`src/rtl/alarm_clock_multi_pkg.sv`:
```
// clock_pkg: shared time-field widths and limits, plus the alarm channel state encoding.
// The SNOOZED state exists only when ALARM_CLOCK_SNOOZE_EN is defined.
package clock_pkg;
    localparam int HH_W   = 5;
    localparam int MM_W   = 6;
    localparam int SS_W   = 6;
    localparam int TIME_W = 17;

    localparam logic [HH_W-1:0] HH_MAX = 5'd23;
    localparam logic [MM_W-1:0] MM_MAX = 6'd59;
    localparam logic [SS_W-1:0] SS_MAX = 6'd59;

`ifdef ALARM_CLOCK_SNOOZE_EN
    typedef enum logic [1:0] {CH_IDLE, CH_RINGING, CH_SNOOZED} ch_state_e;
`else
    typedef enum logic {CH_IDLE, CH_RINGING} ch_state_e;
`endif
endpackage

```
`src/rtl/alarm_clock_multi_channel.sv`:
```
// alarm_channel: one alarm register set, its ring/snooze FSM and second counters.
// Snooze support is built only when ALARM_CLOCK_SNOOZE_EN is defined.
module alarm_channel
    import clock_pkg::*;
#(
    parameter int RING_SECS   = 60,
    parameter int SNOOZE_MINS = 5
) (
    input  logic                 clk,
    input  logic                 rst,
    input  logic                 wr,
    input  logic [HH_W+MM_W-1:0] wr_hhmm,
    input  logic                 wr_en,
    input  logic                 tick,
    input  logic                 min_tick,
    input  logic [HH_W+MM_W-1:0] tick_hhmm,
    input  logic                 ack,
    input  logic                 snooze,
    output logic                 ring
);
    localparam int RC_W = $clog2(RING_SECS + 1);
    localparam logic [RC_W-1:0] RING_LAST = RC_W'(RING_SECS - 1);

    ch_state_e              state, state_nx;
    logic [RC_W-1:0]        ring_cnt, ring_cnt_nx;
    logic [HH_W+MM_W-1:0]   alarm_hhmm;
    logic                   alarm_on;
    logic                   hit;

    // min_tick marks a tick that lands exactly on hh:mm:00; loads never produce it.
    assign hit  = alarm_on && min_tick && (tick_hhmm == alarm_hhmm);
    assign ring = (state == CH_RINGING);

`ifdef ALARM_CLOCK_SNOOZE_EN
    localparam int SNZ_TICKS = SNOOZE_MINS * 60;
    localparam int SC_W = $clog2(SNZ_TICKS + 1);
    localparam logic [SC_W-1:0] SNZ_LAST = SC_W'(SNZ_TICKS - 1);

    logic [SC_W-1:0] snz_cnt, snz_cnt_nx;

    always_ff @(posedge clk or posedge rst) begin
        if (rst) snz_cnt <= '0;
        else     snz_cnt <= snz_cnt_nx;
    end
`else
    logic unused_snooze;
    localparam int UNUSED_SNOOZE_MINS = SNOOZE_MINS;
    assign unused_snooze = snooze;
`endif

    always_ff @(posedge clk or posedge rst) begin
        if (rst) begin
            state      <= CH_IDLE;
            ring_cnt   <= '0;
            alarm_hhmm <= '0;
            alarm_on   <= 1'b0;
        end else begin
            state    <= state_nx;
            ring_cnt <= ring_cnt_nx;
            if (wr) begin
                alarm_hhmm <= wr_hhmm;
                alarm_on   <= wr_en;
            end
        end
    end

    always_comb begin
        state_nx    = state;
        ring_cnt_nx = ring_cnt;
`ifdef ALARM_CLOCK_SNOOZE_EN
        snz_cnt_nx  = snz_cnt;
`endif
        if (wr) begin
            state_nx = CH_IDLE;
        end else begin
            case (state)
                CH_IDLE: begin
                    if (hit) begin
                        state_nx    = CH_RINGING;
                        ring_cnt_nx = '0;
                    end
                end
                CH_RINGING: begin
                    if (ack) begin
                        state_nx = CH_IDLE;
`ifdef ALARM_CLOCK_SNOOZE_EN
                    end else if (snooze) begin
                        state_nx   = CH_SNOOZED;
                        snz_cnt_nx = '0;
`endif
                    end else if (tick) begin
                        if (ring_cnt == RING_LAST) state_nx = CH_IDLE;
                        else                       ring_cnt_nx = ring_cnt + 1'b1;
                    end
                end
`ifdef ALARM_CLOCK_SNOOZE_EN
                CH_SNOOZED: begin
                    if (ack) begin
                        state_nx = CH_IDLE;
                    end else if (tick) begin
                        if (snz_cnt == SNZ_LAST) begin
                            state_nx    = CH_RINGING;
                            ring_cnt_nx = '0;
                        end else begin
                            snz_cnt_nx = snz_cnt + 1'b1;
                        end
                    end
                end
`endif
                default: state_nx = CH_IDLE;
            endcase
        end
    end
endmodule

```
`src/rtl/alarm_clock_multi.sv`:
```
// alarm_clock_multi: time-of-day counter with NUM_ALARMS independent alarm channels.
// Define ALARM_CLOCK_SNOOZE_EN to build per-channel snooze support.
module alarm_clock_multi
    import clock_pkg::*;
#(
    parameter int CLKS_PER_SEC = 1,
    parameter int NUM_ALARMS   = 4,
    parameter int RING_SECS    = 60,
    parameter int SNOOZE_MINS  = 5,
    localparam int IDX_W = (NUM_ALARMS > 1) ? $clog2(NUM_ALARMS) : 1
) (
    input  logic                  clk,
    input  logic                  rst,
    input  logic                  time_load,
    input  logic [TIME_W-1:0]     time_in,
    input  logic                  alarm_wr,
    input  logic [IDX_W-1:0]      alarm_idx,
    input  logic [HH_W+MM_W-1:0]  alarm_hhmm,
    input  logic                  alarm_en,
    input  logic [NUM_ALARMS-1:0] ack,
    input  logic [NUM_ALARMS-1:0] snooze,
    output logic [TIME_W-1:0]     time_out,
    output logic                  sec_tick,
    output logic                  load_err,
    output logic [NUM_ALARMS-1:0] alarm_ring
);
    localparam int PS_W = (CLKS_PER_SEC > 1) ? $clog2(CLKS_PER_SEC) : 1;
    localparam logic [PS_W-1:0] PS_LAST = PS_W'(CLKS_PER_SEC - 1);

    logic [PS_W-1:0] ps_cnt;
    logic [HH_W-1:0] hh, hh_nx;
    logic [MM_W-1:0] mm, mm_nx;
    logic [SS_W-1:0] ss, ss_nx;
    logic            load_ok, wr_ok, ps_wrap, tick_now, min_tick;

    assign load_ok  = time_load && (time_in[16:12] <= HH_MAX) &&
                      (time_in[11:6] <= MM_MAX) && (time_in[5:0] <= SS_MAX);
    assign wr_ok    = alarm_wr && (alarm_hhmm[10:6] <= HH_MAX) &&
                      (alarm_hhmm[5:0] <= MM_MAX) && (int'(alarm_idx) < NUM_ALARMS);
    assign ps_wrap  = (ps_cnt == PS_LAST);
    // A valid load restarts the second, so a tick in the same cycle is dropped.
    assign tick_now = ps_wrap && !load_ok;
    assign min_tick = tick_now && (ss_nx == '0);
    assign time_out = {hh, mm, ss};

    always_comb begin
        hh_nx = hh;
        mm_nx = mm;
        ss_nx = ss + 1'b1;
        if (ss == SS_MAX) begin
            ss_nx = '0;
            mm_nx = mm + 1'b1;
            if (mm == MM_MAX) begin
                mm_nx = '0;
                hh_nx = (hh == HH_MAX) ? '0 : hh + 1'b1;
            end
        end
    end

    always_ff @(posedge clk or posedge rst) begin
        if (rst) begin
            ps_cnt   <= '0;
            hh       <= '0;
            mm       <= '0;
            ss       <= '0;
            sec_tick <= 1'b0;
            load_err <= 1'b0;
        end else begin
            sec_tick <= tick_now;
            load_err <= (time_load && !load_ok) || (alarm_wr && !wr_ok);
            if (load_ok) begin
                ps_cnt       <= '0;
                {hh, mm, ss} <= time_in;
            end else begin
                ps_cnt <= ps_wrap ? '0 : ps_cnt + 1'b1;
                if (ps_wrap) begin
                    hh <= hh_nx;
                    mm <= mm_nx;
                    ss <= ss_nx;
                end
            end
        end
    end

    for (genvar i = 0; i < NUM_ALARMS; i++) begin : g_ch
        alarm_channel #(
            .RING_SECS  (RING_SECS),
            .SNOOZE_MINS(SNOOZE_MINS)
        ) u_ch (
            .clk      (clk),
            .rst      (rst),
            .wr       (wr_ok && (alarm_idx == IDX_W'(i))),
            .wr_hhmm  (alarm_hhmm),
            .wr_en    (alarm_en),
            .tick     (tick_now),
            .min_tick (min_tick),
            .tick_hhmm({hh_nx, mm_nx}),
            .ack      (ack[i]),
            .snooze   (snooze[i]),
            .ring     (alarm_ring[i])
        );
    end
endmodule

```
`config.mk`:
```
export PLATFORM = ihp-sg13g2
export DESIGN_NAME = alarm_clock_multi
export DESIGN_NICKNAME = d
export VERILOG_FILES = /design/src/rtl/alarm_clock_multi_pkg.sv /design/src/rtl/alarm_clock_multi_channel.sv /design/src/rtl/alarm_clock_multi.sv
export SDC_FILE = /design/constraint.sdc
export NUM_CORES = 1
export LEC_CHECK = 0
export ABC_AREA = 0
export BUFFER_PORTS_ARGS = -buffer_cell sg13g2_buf_2
export CORE_UTILIZATION = 40
export DETAILED_ROUTE_END_ITERATION = 10
export HOLD_SLACK_MARGIN = 0.02
export PLACE_DENSITY = 0.65
export SYNTH_ARGS = -nofsm -noshare
export SYNTH_HDL_FRONTEND = slang
export SYNTH_SLANG_ARGS = --single-unit
```
`constraint.sdc`:
```
create_clock -name clk -period 2.4 [get_ports clk]
set_input_delay 0 -clock clk [delete_from_list [all_inputs] [get_ports clk]]
set_output_delay 0 -clock clk [all_outputs]
set_load 0.01 [all_outputs]
```
==> flow_summary_export.csv, run 1 <==
group,metric,value,unit
timing,timing.fmax,0.446,GHz
timing,finalSetupTns,0,ns
logic_synthesis,syn_nets,692,
floorplan,n_tap_cell,0,
pwr,powerDensity,392,nW/um^2
floorplan,rows,42,
timing,maxSlewHeadroom,84.2,%
grt,grt-ovfl-total,0,
logic_synthesis,postSynthAreaPerCell,16.2,um^2
route,totalWireLength,22400,um
cells_and_area,ff_latch_area,4650,um^2
floorplan,ioPinCount,66,
setup_path,crit_type,"reg -> reg",
grt,grt_pass1_wl,34700,um
timing,finalCriticalPeriod,2.24,ns
floorplan,core,25700,um^2
cells_and_area,drive_above_1_share,12.0,%
setup_path,reg2reg_to,"g_ch[0].u_ch.ring_cnt[0]$_DFFE_PP0P_",
status,status,"finished with violations",
logic_synthesis,syn_area,10500,um^2
floorplan,die_x,197,um
cts,cts_tree,"built",
setup_path,endpoint,"g_ch[0].u_ch.ring_cnt[0]$_DFFE_PP0P_",
setup_path,cp_top_family,"simple AND/OR/NAND/NOR gates",
setup_path,path_buf_inv,2,
setup_path,path_max_fanout,7,
grt,use_metal2,18.7,%
logic_synthesis,yosysSeqAreaShare,44.3,%
cts,insertion_delay,0.31,ns
grt,antenna_found_initial,0,
floorplan,die_y,197,um
timing,fin_crit_sh,93.5,%
place,dp_cells,725,
route,drt_iter0_markers,392,
pwr,peakVddDrop,6.51,mV
logic_synthesis,synth_top_area_share,44.3,%
timing,layout_setup_ws,0.156,ns
cells_and_area,nFillCells,1469,
route,drcViolationCount,0,
route,vias,5122,
grt,grt_max_degree,17,
cts,cts_buffer_depth,2,
route,drt.antenna.violating_nets,0,
cts,cts-root-buf,"buf_8",
worst_hold_path,hold_path.class,"in -> async",
timing,finalSetupViolations,0,
cts,clk_pin_slew,0.03,ns
place,place_congestion,0.474,
logic_synthesis,synth.top_cells.by_area,"dfrbpq_1, mux2_1, o21ai_1, nor2_1, a21oi_1",
setup_path,crit_required,2.58,ns
pwr,p_leak,906,nW
setup_path,rr_worst_depth,11,
status,violations,"fanout limit",
cells_and_area,layout_common_cells,"dfrbpq_1, buf_2, mux2_1",
logic_synthesis,synth_top_cell_by_area,"dfrbpq_1",
timing,skew,0.0116,ns
floorplan,design.die.area,38800,um^2
route,dr.pass1.iters,4,
cts,h-tree-depth,4,
place,dpl.hpwl,17600,um
cells_and_area,multiInputGateArea,5200,um^2
cts,cts_buffers,17,
cells_and_area,area_delta_synth_final,19.0,%
logic_synthesis,synth_seq_cells,95,
cells_and_area,final_cell_count_no_fill,786,
logic_synthesis,yosysUniqueCellTypes,34,
timing,slew_viol_final,0,
place,pre_cts_ws,0.173,ns
grt,use_metal4,0.296,%
logic_synthesis,yosys_warnings,1,
route,routed_via_density,6.52,
floorplan,start_util,40.9,%
setup_path,arrival,2.43,ns
setup_path,end_kind,"register",
cts,cts.sinks,95,
setup_path,max_stage_delay,0.31,ns
run,cap_violations,0,
setup_path,r2r_slack,0.16,ns
setup_path,crit_cells,11,
setup_path,cp_slowest_cell,"or4_1",
setup_path,startpoint_type,"register",
timing,tightest_slew,0.397,ns
cells_and_area,layout_commonest_cell,"dfrbpq_1",
grt,grt_util_all_layers,7.83,%
grt,busiest_layer,"Metal2",
setup_path,crit_chain,"nand3b_1 -> buf_1 -> or4_1 -> buf_1 -> nor3_2 -> a221oi_1 -> nor2_1 -> nand4_1 -> nor4_2 -> o21ai_1 -> mux2_1",
timing,drv_fanout,1,
cells_and_area,fin_nets,830,
cells_and_area,antennaDiodeCount,0,
grt,grt_pass1_vias,5164,
timing,hold_viol,0,
setup_path,startpoint,"ss[2]$_DFF_PP0_",
route,routedWlPerCell,28.5,um
grt,grt_util_metal3,13.0,%
cells_and_area,post-route-util,48.7,%
setup_path,cpMostUsedCell,"buf_1",
setup_path,r2r-start,"ss[2]$_DFF_PP0_",
place,port_buffers,61,
logic_synthesis,syn-instance-count,649,
worst register-to-register path, delay by kind of cell (launching register included):
family,cells,stage delay [ns]
and+or+nand+nor,6,1.15
AOI/OAI and AO/OA,2,0.31
buffers and inverters,2,0.30
DFF,1,0.23
muxes,1,0.15
sequential cells by signal, summed over array words and instances (netlist names):
register              cells
g_ch.u_ch.alarm_hhmm     44
g_ch.u_ch.alarm_on        4
g_ch.u_ch.ring            4
g_ch.u_ch.ring_cnt       24
hh                        5
load_err                  1
mm                        6
sec_tick                  1
ss                        6
where the power goes:
group	internal [W]	switching (W)	total, W
sequential	0.00242	0.000161	0.00258
combinational	0.000426	0.000429	0.000855
clock	0.000999	0.000467	0.00147
final cells by class:
| class | instances | area share (%) |
|---|---|---|
| multi-input cells | 468 | 41.6 |
| flip-flops and latches | 95 | 37.2 |
| repair buffers | 164 | 13.4 |
| clock buffers | 17 | 5.99 |
| inverters | 41 | 1.79 |
| clock inverters | 1 | 0.0435 |
Yosys cell counts (all sizes together):
library cell	n
a21o	17
a21oi	36
a221oi	7
a22oi	11
and2	9
and3	5
and4	4
buf	45
dfrbpq	95
inv	41
mux2	62
nand2	46
nand2b	11
nand3	20
nand3b	6
nand4	20
nor2	52
nor2b	7
nor3	19
nor4	17
o21ai	59
or2	13
or3	4
or4	7
xnor2	20
xor2	16
per-layer routing:
metal / share of wire, % / vias to the layer above / wire [um]
Metal5: 0 / - / 0
Metal4: 4.1 / 0 / 909
Metal3: 46 / 127 / 10300
Metal2: 50 / 2372 / 11200
Metal1: - / 2623 / -
worst min-delay path by stage:
stage,from,endpoint,slack [ns],cells after the start
floorplan,alarm_hhmm[10],g_ch[0].u_ch.alarm_hhmm[10]$_DFFE_PP0P_,0.1,2
global placement,time_in[3],ss[3]$_DFF_PP0_,0.17,3
detailed placement,time_in[3],ss[3]$_DFF_PP0_,0.17,3
CTS,rst,g_ch[2].u_ch.alarm_hhmm[9]$_DFFE_PP0P_,0.14,3
global route,rst,g_ch[1].u_ch.alarm_hhmm[10]$_DFFE_PP0P_,0.15,3
finish,rst,g_ch[1].u_ch.alarm_hhmm[10]$_DFFE_PP0P_,0.15,3
kinds of logic (layout without fill, tap and decap cells):
logic type                count (synthesis)  in the layout  share of synthesized area [%]
xor gates and xnor gates                 36             36                           4.98
AOI/OAI and AO/OA                       130            130                           12.4
DFF                                      95             95                           44.3
and+or+nand+nor                         240            240                           21.4
muxes                                    62             62                           10.7
buffers and inverters                    86            223                           6.20
per-stage QoR:
| step | area (um^2) | hold WS [ns] | total power, W |
|---|---|---|---|
| after global routing | 12500 | 0.148 | 0.00509 |
| after detailed placement | 11100 | 0.174 | 0.00339 |
| after CTS | 12500 | 0.141 | 0.00491 |
| after floorplan | 10500 | 0.0956 | 0.00315 |
| final | 12500 | 0.151 | 0.00490 |
| after global placement | 11100 | 0.172 | 0.00337 |
repair_timing:
action / 4_1_cts / 5_1_grt
setup buffers: 0 / 4
resized for setup: 0 / 3
endpoints found under the hold margin: 73 / 0
hold buffers: 39 / 0
setup endpoints to repair: 0 / 10
Note: power is estimated with default switching activity, not from simulation.
==> run 2, diff against run 1 <==
--- a/config.mk
+++ b/config.mk
@@ -9,8 +9,8 @@
 export BUFFER_PORTS_ARGS = -buffer_cell sg13g2_buf_2
 export CORE_UTILIZATION = 40
 export DETAILED_ROUTE_END_ITERATION = 10
-export HOLD_SLACK_MARGIN = 0.02
 export PLACE_DENSITY = 0.65
+export RECOVER_POWER = 50
 export SYNTH_ARGS = -nofsm -noshare
 export SYNTH_HDL_FRONTEND = slang
 export SYNTH_SLANG_ARGS = --single-unit
==> run 2 against run 1 <==
Effect of this change: the flow still finishes with violations (fanout limit); clock skew down 0.0029 ns; combinational power down 1%; die area unchanged; sequential share of layout area increased by 0.087 points; count of clock-buffer cells in the layout did not move; hold slack worse by 0.022 ns; register-to-register slack improved by 0.02 ns; clock power barely moved.
==> flow_summary_export.csv, run 2 (same netlist as run 1, synthesis figures left out) <==
group,metric,value,unit
setup_path,cp_slowest_cell,"or4_1",
route,wl_metal4,891,um
cells_and_area,ff_latch_area,4650,um^2
cells_and_area,nFillCells,1477,
place,port_buffers,61,
grt,grt_util_all_layers,7.83,%
floorplan,n_tap_cell,0,
cts,cts_tree,"built",
route,routedWlPerCell,28.4,um
timing,hold_viol,0,
grt,grt-ovfl-total,0,
cts,insertion_delay,0.30,ns
floorplan,ioPinCount,66,
floorplan,die_x,197,um
timing,timing.fmax,0.449,GHz
pwr,powerDensity,392,nW/um^2
timing,slew_viol_final,0,
pwr,peakVddDrop,6.52,mV
cells_and_area,area_delta_synth_final,18.7,%
status,status,"finished with violations",
cts,cts_buffers,17,
setup_path,path_max_fanout,7,
cts,cts-root-buf,"buf_8",
setup_path,crit_type,"reg -> reg",
place,dp_cells,725,
setup_path,crit_chain,"nand3b_1 -> buf_1 -> or4_1 -> buf_1 -> nor3_2 -> a221oi_1 -> nor2_1 -> nand4_1 -> nor4_2 -> o21ai_1 -> mux2_1",
setup_path,max_stage_delay,0.31,ns
timing,skew,0.00866,ns
cts,clk_pin_slew,0.03,ns
setup_path,reg2reg_to,"g_ch[0].u_ch.ring_cnt[0]$_DFFE_PP0P_",
grt,grt_max_degree,17,
cells_and_area,multiInputGateArea,5200,um^2
timing,layout_setup_ws,0.172,ns
grt,antenna_found_initial,0,
route,dr.pass1.iters,5,
setup_path,r2r_slack,0.17,ns
floorplan,start_util,40.9,%
cells_and_area,largest_reg_flops,44,
route,drt_iter0_markers,422,
grt,use_metal4,0.296,%
run,cap_violations,0,
place,dpl.hpwl,17600,um
place,place_congestion,0.474,
grt,grt_util_metal3,13.0,%
grt,grt_pass1_vias,5154,
grt,busiest_layer,"Metal2",
timing,maxSlewHeadroom,84.2,%
cts,cts.sinks,95,
timing,tightest_slew,0.396,ns
cells_and_area,regMostFlops,"g_ch.u_ch.alarm_hhmm",
setup_path,r2r-start,"ss[2]$_DFF_PP0_",
route,vias,5145,
timing,fin_crit_sh,92.8,%
cts,cts_buffer_depth,2,
floorplan,rows,42,
pwr,p_leak,905,nW
cells_and_area,final_cell_count_no_fill,786,
status,violations,"fanout limit",
timing,finalSetupViolations,0,
cts,h-tree-depth,4,
setup_path,endpoint,"g_ch[0].u_ch.ring_cnt[0]$_DFFE_PP0P_",
cells_and_area,post-route-util,48.6,%
setup_path,startpoint_type,"register",
worst_hold_path,holdCritStartpoint,"alarm_wr",
grt,grt_pass1_wl,34700,um
worst_hold_path,hold_path.class,"in -> reg",
cells_and_area,antennaDiodeCount,0,
route,wl_metal2,11100,um
timing,drv_fanout,1,
timing,finalCriticalPeriod,2.23,ns
floorplan,core,25700,um^2
setup_path,end_kind,"register",
setup_path,crit_required,2.58,ns
cells_and_area,layout_commonest_cell,"dfrbpq_1",
route,drcViolationCount,0,
place,pre_cts_ws,0.173,ns
floorplan,die_y,197,um
setup_path,rr_worst_depth,11,
cells_and_area,top_regs,"g_ch.u_ch.alarm_hhmm x44, g_ch.u_ch.ring_cnt x24",
route,drt.antenna.violating_nets,0,
route,routed_via_density,6.55,
setup_path,startpoint,"ss[2]$_DFF_PP0_",
route,totalWireLength,22300,um
route,dr_wl_metal3,10300,um
cells_and_area,fin_nets,830,
floorplan,design.die.area,38800,um^2
grt,use_metal2,18.7,%
setup_path,cpMostUsedCell,"buf_1",
setup_path,arrival,2.41,ns
cells_and_area,layout_common_cells,"dfrbpq_1, buf_1, mux2_1",
cells_and_area,drive_above_1_share,9.92,%
## run 2: changes by cell type in the layout (fill, tap and decap cells not counted)
cell	previous run	this run
buf_2	65	49
buf_1	59	75
## run 2: worst min-delay path by stage
stage / to / slack, ns / depth (start not counted)
after global placement: ss[3]$_DFF_PP0_ / 0.17 / 3
after floorplan: g_ch[0].u_ch.alarm_hhmm[10]$_DFFE_PP0P_ / 0.1 / 2
after detailed placement: ss[3]$_DFF_PP0_ / 0.17 / 3
final: g_ch[1].u_ch.ring$_DFF_PP0_ / 0.13 / 5
after CTS: g_ch[1].u_ch.ring$_DFF_PP0_ / 0.0002 / 4
after global routing: g_ch[1].u_ch.ring$_DFF_PP0_ / 0.11 / 5
## run 2: through the flow
| step | power (W) | hold slack [ns] | setup TNS (ns) | area, um^2 |
|---|---|---|---|---|
| after floorplan | 0.00315 | 0.0956 | 0 | 10500 |
| after global placement | 0.00337 | 0.172 | 0 | 11100 |
| after detailed placement | 0.00339 | 0.174 | 0 | 11100 |
| after CTS | 0.00491 | 0.000157 | 0 | 12500 |
| after global routing | 0.00508 | 0.114 | -0.00320 | 12500 |
| final | 0.00489 | 0.129 | 0 | 12500 |
## run 2: area by class of cell
cell class / count / area share [%]
inverter: 41 / 1.79
multi-input combinational: 468 / 41.7
clock buffer: 17 / 6.01
clock inverter: 1 / 0.0436
timing repair buffer: 164 / 13.2
sequential: 95 / 37.3
## run 2: report_power, final
group / switching (W) / total (W) / internal (W)
combinational: 0.000428 / 0.000846 / 0.000418
clock: 0.000468 / 0.00147 / 0.000999
sequential: 0.000161 / 0.00258 / 0.00242
total: 0.00106 / 0.00489 / 0.00383
## run 2: worst max-delay path, delay by kind of cell (launching register included)
| kind | cells | cell delay [ns] |
|---|---|---|
| muxes | 1 | 0.15 |
| and+or+nand+nor | 6 | 1.14 |
| AOI/OAI and AO/OA | 2 | 0.31 |
| buffers and inverters | 2 | 0.29 |
| DFF | 1 | 0.23 |
## run 2: timing repair
| action | 4_1_cts | 5_1_grt |
|---|---|---|
| setup buffers | 0 | 4 |
| endpoints found under the hold margin | 73 | 1 |
| resized for setup | 0 | 3 |
| hold buffers | 38 | 1 |
| endpoints found under the setup margin | 0 | 10 |
## run 2: per-layer routing
metal | vias to the layer above | part of all wire (%)
Metal5 | - | 0.013
Metal4 | 2 | 4.0
Metal3 | 146 | 46
Metal2 | 2375 | 50
Metal1 | 2622 | -
==> run 3, diff against run 2 <==
--- a/config.mk
+++ b/config.mk
@@ -7,9 +7,9 @@
 export LEC_CHECK = 0
 export ABC_AREA = 0
 export BUFFER_PORTS_ARGS = -buffer_cell sg13g2_buf_2
-export CORE_UTILIZATION = 40
+export CORE_UTILIZATION = 60
 export DETAILED_ROUTE_END_ITERATION = 10
-export PLACE_DENSITY = 0.65
+export PLACE_DENSITY = 0.89
 export RECOVER_POWER = 50
 export SYNTH_ARGS = -nofsm -noshare
 export SYNTH_HDL_FRONTEND = slang
==> run 3 against run 2 <==
Effect of this change: the run still ends with fanout limit unresolved; critical path depth did not move; non-clock buffer count rose by 2; largest cell class unchanged; critical path type unchanged; highest routed layer is now Metal4; combinational power rose by 5.7%; largest power group unchanged; fmax fell by 1.2%; cell count rose by 0.25%.
==> flow_summary_export.csv, run 3 (same netlist as run 1, synthesis figures left out) <==
group,metric,value,unit
pwr,seqPwrFrac,59.0,%
cts,cts_buffers,17,
cts,clk_pin_slew,0.04,ns
cts,cts_buffer_depth,2,
floorplan,die_y,167,um
floorplan,start_util,61.9,%
cells_and_area,largest_reg_flops,44,
route,dr.pass1.iters,5,
timing,layout_setup_ws,0.144,ns
route,drt.antenna.violating_nets,0,
setup_path,cp_top_family,"simple AND/OR/NAND/NOR gates",
timing,finalCriticalPeriod,2.26,ns
cts,cts_tree,"built",
setup_path,startpoint_type,"register",
pwr,power_switching,0.00101,W
timing,timing.fmax,0.443,GHz
setup_path,crit_required,2.61,ns
timing,slew_viol_final,0,
timing,drv_fanout,1,
place,port_buffers,61,
timing,hold_viol,0,
pwr,intPower,0.00334,W
setup_path,cpMostUsedCell,"nand4_1",
cells_and_area,area_delta_synth_final,15.7,%
cts,cts.sinks,95,
place,pre_cts_ws,0.0453,ns
cells_and_area,antennaDiodeCount,0,
floorplan,die_x,167,um
route,wl_metal2,11800,um
setup_path,max_stage_delay,0.28,ns
cts,h-tree-depth,4,
route,dr_wl_metal3,9820,um
timing,maxSlewHeadroom,82.6,%
floorplan,ioPinCount,66,
setup_path,path_buf_inv,2,
grt,grt_pass1_wl,36400,um
route,drt_iter0_markers,509,
timing,tightest_slew,0.436,ns
cells_and_area,nFillCells,696,
run,cap_violations,0,
setup_path,path_max_fanout,7,
cells_and_area,layout_common_cells,"dfrbpq_1, buf_1, mux2_1",
setup_path,crit_type,"reg -> reg",
route,totalWireLength,23400,um
cts,cts.repair.resized,0,
floorplan,rows,34,
setup_path,end_kind,"register",
grt,grt_max_degree,17,
timing,skew,0.00741,ns
grt,grt_util_all_layers,11.3,%
cts,insertion_delay,0.34,ns
pwr,peakVddDrop,4.12,mV
grt,grt_pass1_vias,5284,
cells_and_area,fin_nets,832,
floorplan,design.die.area,28000,um^2
pwr,powerDensity,359,nW/um^2
pwr,swShare,23.3,%
place,place_congestion,0.502,
grt,grt-ovfl-total,0,
route,wl_metal4,1730,um
pwr,pwr-share-clk,20.5,%
timing,finalSetupTns,0,ns
setup_path,crit_chain,"buf_1 -> and3_1 -> nand3_1 -> nor2_2 -> mux2_1 -> nand4_1 -> nor4_1 -> nand4_1 -> o21ai_1 -> buf_2 -> a22oi_1",
floorplan,core,17000,um^2
pwr,combPwrFrac,20.5,%
setup_path,cp_slowest_cell,"and3_1",
route,vias,5510,
floorplan,n_tap_cell,0,
cells_and_area,regMostFlops,"g_ch.u_ch.alarm_hhmm",
timing,fin_crit_sh,94.0,%
status,status,"finished with violations",
pwr,p_leak,396,nW
timing,finalSetupViolations,0,
cells_and_area,layout_commonest_cell,"dfrbpq_1",
cts,cts-root-buf,"buf_4",
route,routed_via_density,6.99,
cells_and_area,drive_above_1_share,10.7,%
route,drcViolationCount,0,
place,dpl.hpwl,17300,um
cells_and_area,top_regs,"g_ch.u_ch.alarm_hhmm x44, g_ch.u_ch.ring_cnt x24",
route,routedWlPerCell,29.6,um
grt,antenna_found_initial,0,
status,violations,"fanout limit",
worst_hold_path,hold_path.class,"in -> async",
setup_path,arrival,2.47,ns
[run 3: cell types whose count changed in the layout (fill, tap and decap cells not counted), sizes merged]
cell	before	now
buf	142	143
dlygate4sd3	39	40
[run 3: what timing repair did]
item | in CTS | in global routing
hold buffers | 40 | 0
setup buffers | 2 | 6
cloned | 0 | 0
endpoints found under the hold margin | 73 | 0
endpoints found under the setup margin | 2 | 19
pin swaps | 1 | 4
[run 3: worst register-to-register path: stages, from the launching register on]
cell,delay (ns)
dfrbpq_1,0.19
buf_1,0.16
and3_1,0.28
nand3_1,0.26
nor2_2,0.21
mux2_1,0.16
nand4_1,0.14
nor4_1,0.16
nand4_1,0.22
o21ai_1,0.13
buf_2,0.14
a22oi_1,0.07
[run 3: through the flow]
stage / power (W) / utilization (%) / area (um^2) / hold slack, ns / cells
floorplan: 0.00315 / - / 10500 / 0.0956 / 649
global placement: 0.00334 / 65.1 / 11000 / 0.170 / 722
detailed placement: 0.00339 / 65.1 / 11000 / 0.166 / 722
CTS: 0.00433 / 71.4 / 12100 / 0.00725 / 782
global route: 0.00451 / 71.6 / 12200 / 0.00543 / 788
finish: 0.00436 / 71.6 / 12200 / 0.0123 / 788
[run 3: final cells by class]
cell class	instances	area, um^2	share of cell area, %
clock buffer	17	392	3.22
multi-input combinational	468	5200	42.8
timing repair buffer	166	1680	13.8
inverter	41	223	1.84
clock inverter	1	5.44	0.0448
sequential	95	4650	38.3
[run 3: power by group through the flow]
stage | Combinational [W] | Sequential, W | Clock (W)
4_1_cts | 0.000865 | 0.00256 | 0.000899
3_3_place_gp | 0.000772 | 0.00257 | 0
5_1_grt | 0.000972 | 0.00259 | 0.000953
6_report | 0.000894 | 0.00257 | 0.000895
3_5_place_dp | 0.000811 | 0.00258 | 0
2_1_floorplan | 0.000607 | 0.00255 | 0
[run 3: worst paths after layout]
path	from	endpoint	slack, ns	cells past startpoint
worst min-delay path	rst	g_ch[0].u_ch.alarm_on$_DFFE_PP0P_	0.01	2
max in group asynchronous	rst	hh[4]$_DFF_PP0_	1.72	5
worst max-delay path	ss[3]$_DFF_PP0_	g_ch[2].u_ch.ring_cnt[3]$_DFFE_PP0P_	0.14	11
worst max register to register	ss[3]$_DFF_PP0_	g_ch[2].u_ch.ring_cnt[3]$_DFFE_PP0P_	0.14	11
min in group clk	alarm_wr	g_ch[1].u_ch.ring$_DFF_PP0_	0.09	5
worst min register to register	g_ch[2].u_ch.alarm_on$_DFFE_PP0P_	g_ch[2].u_ch.alarm_on$_DFFE_PP0P_	0.31	2
[run 3: metal layers]
metal	share of wire [%]	track usage, %	up-vias
Metal3	42	16.1	302
Metal2	51	30.1	2581
Metal4	7.4	0.796	0
Metal5	0	0	-
Metal1	-	-	2627
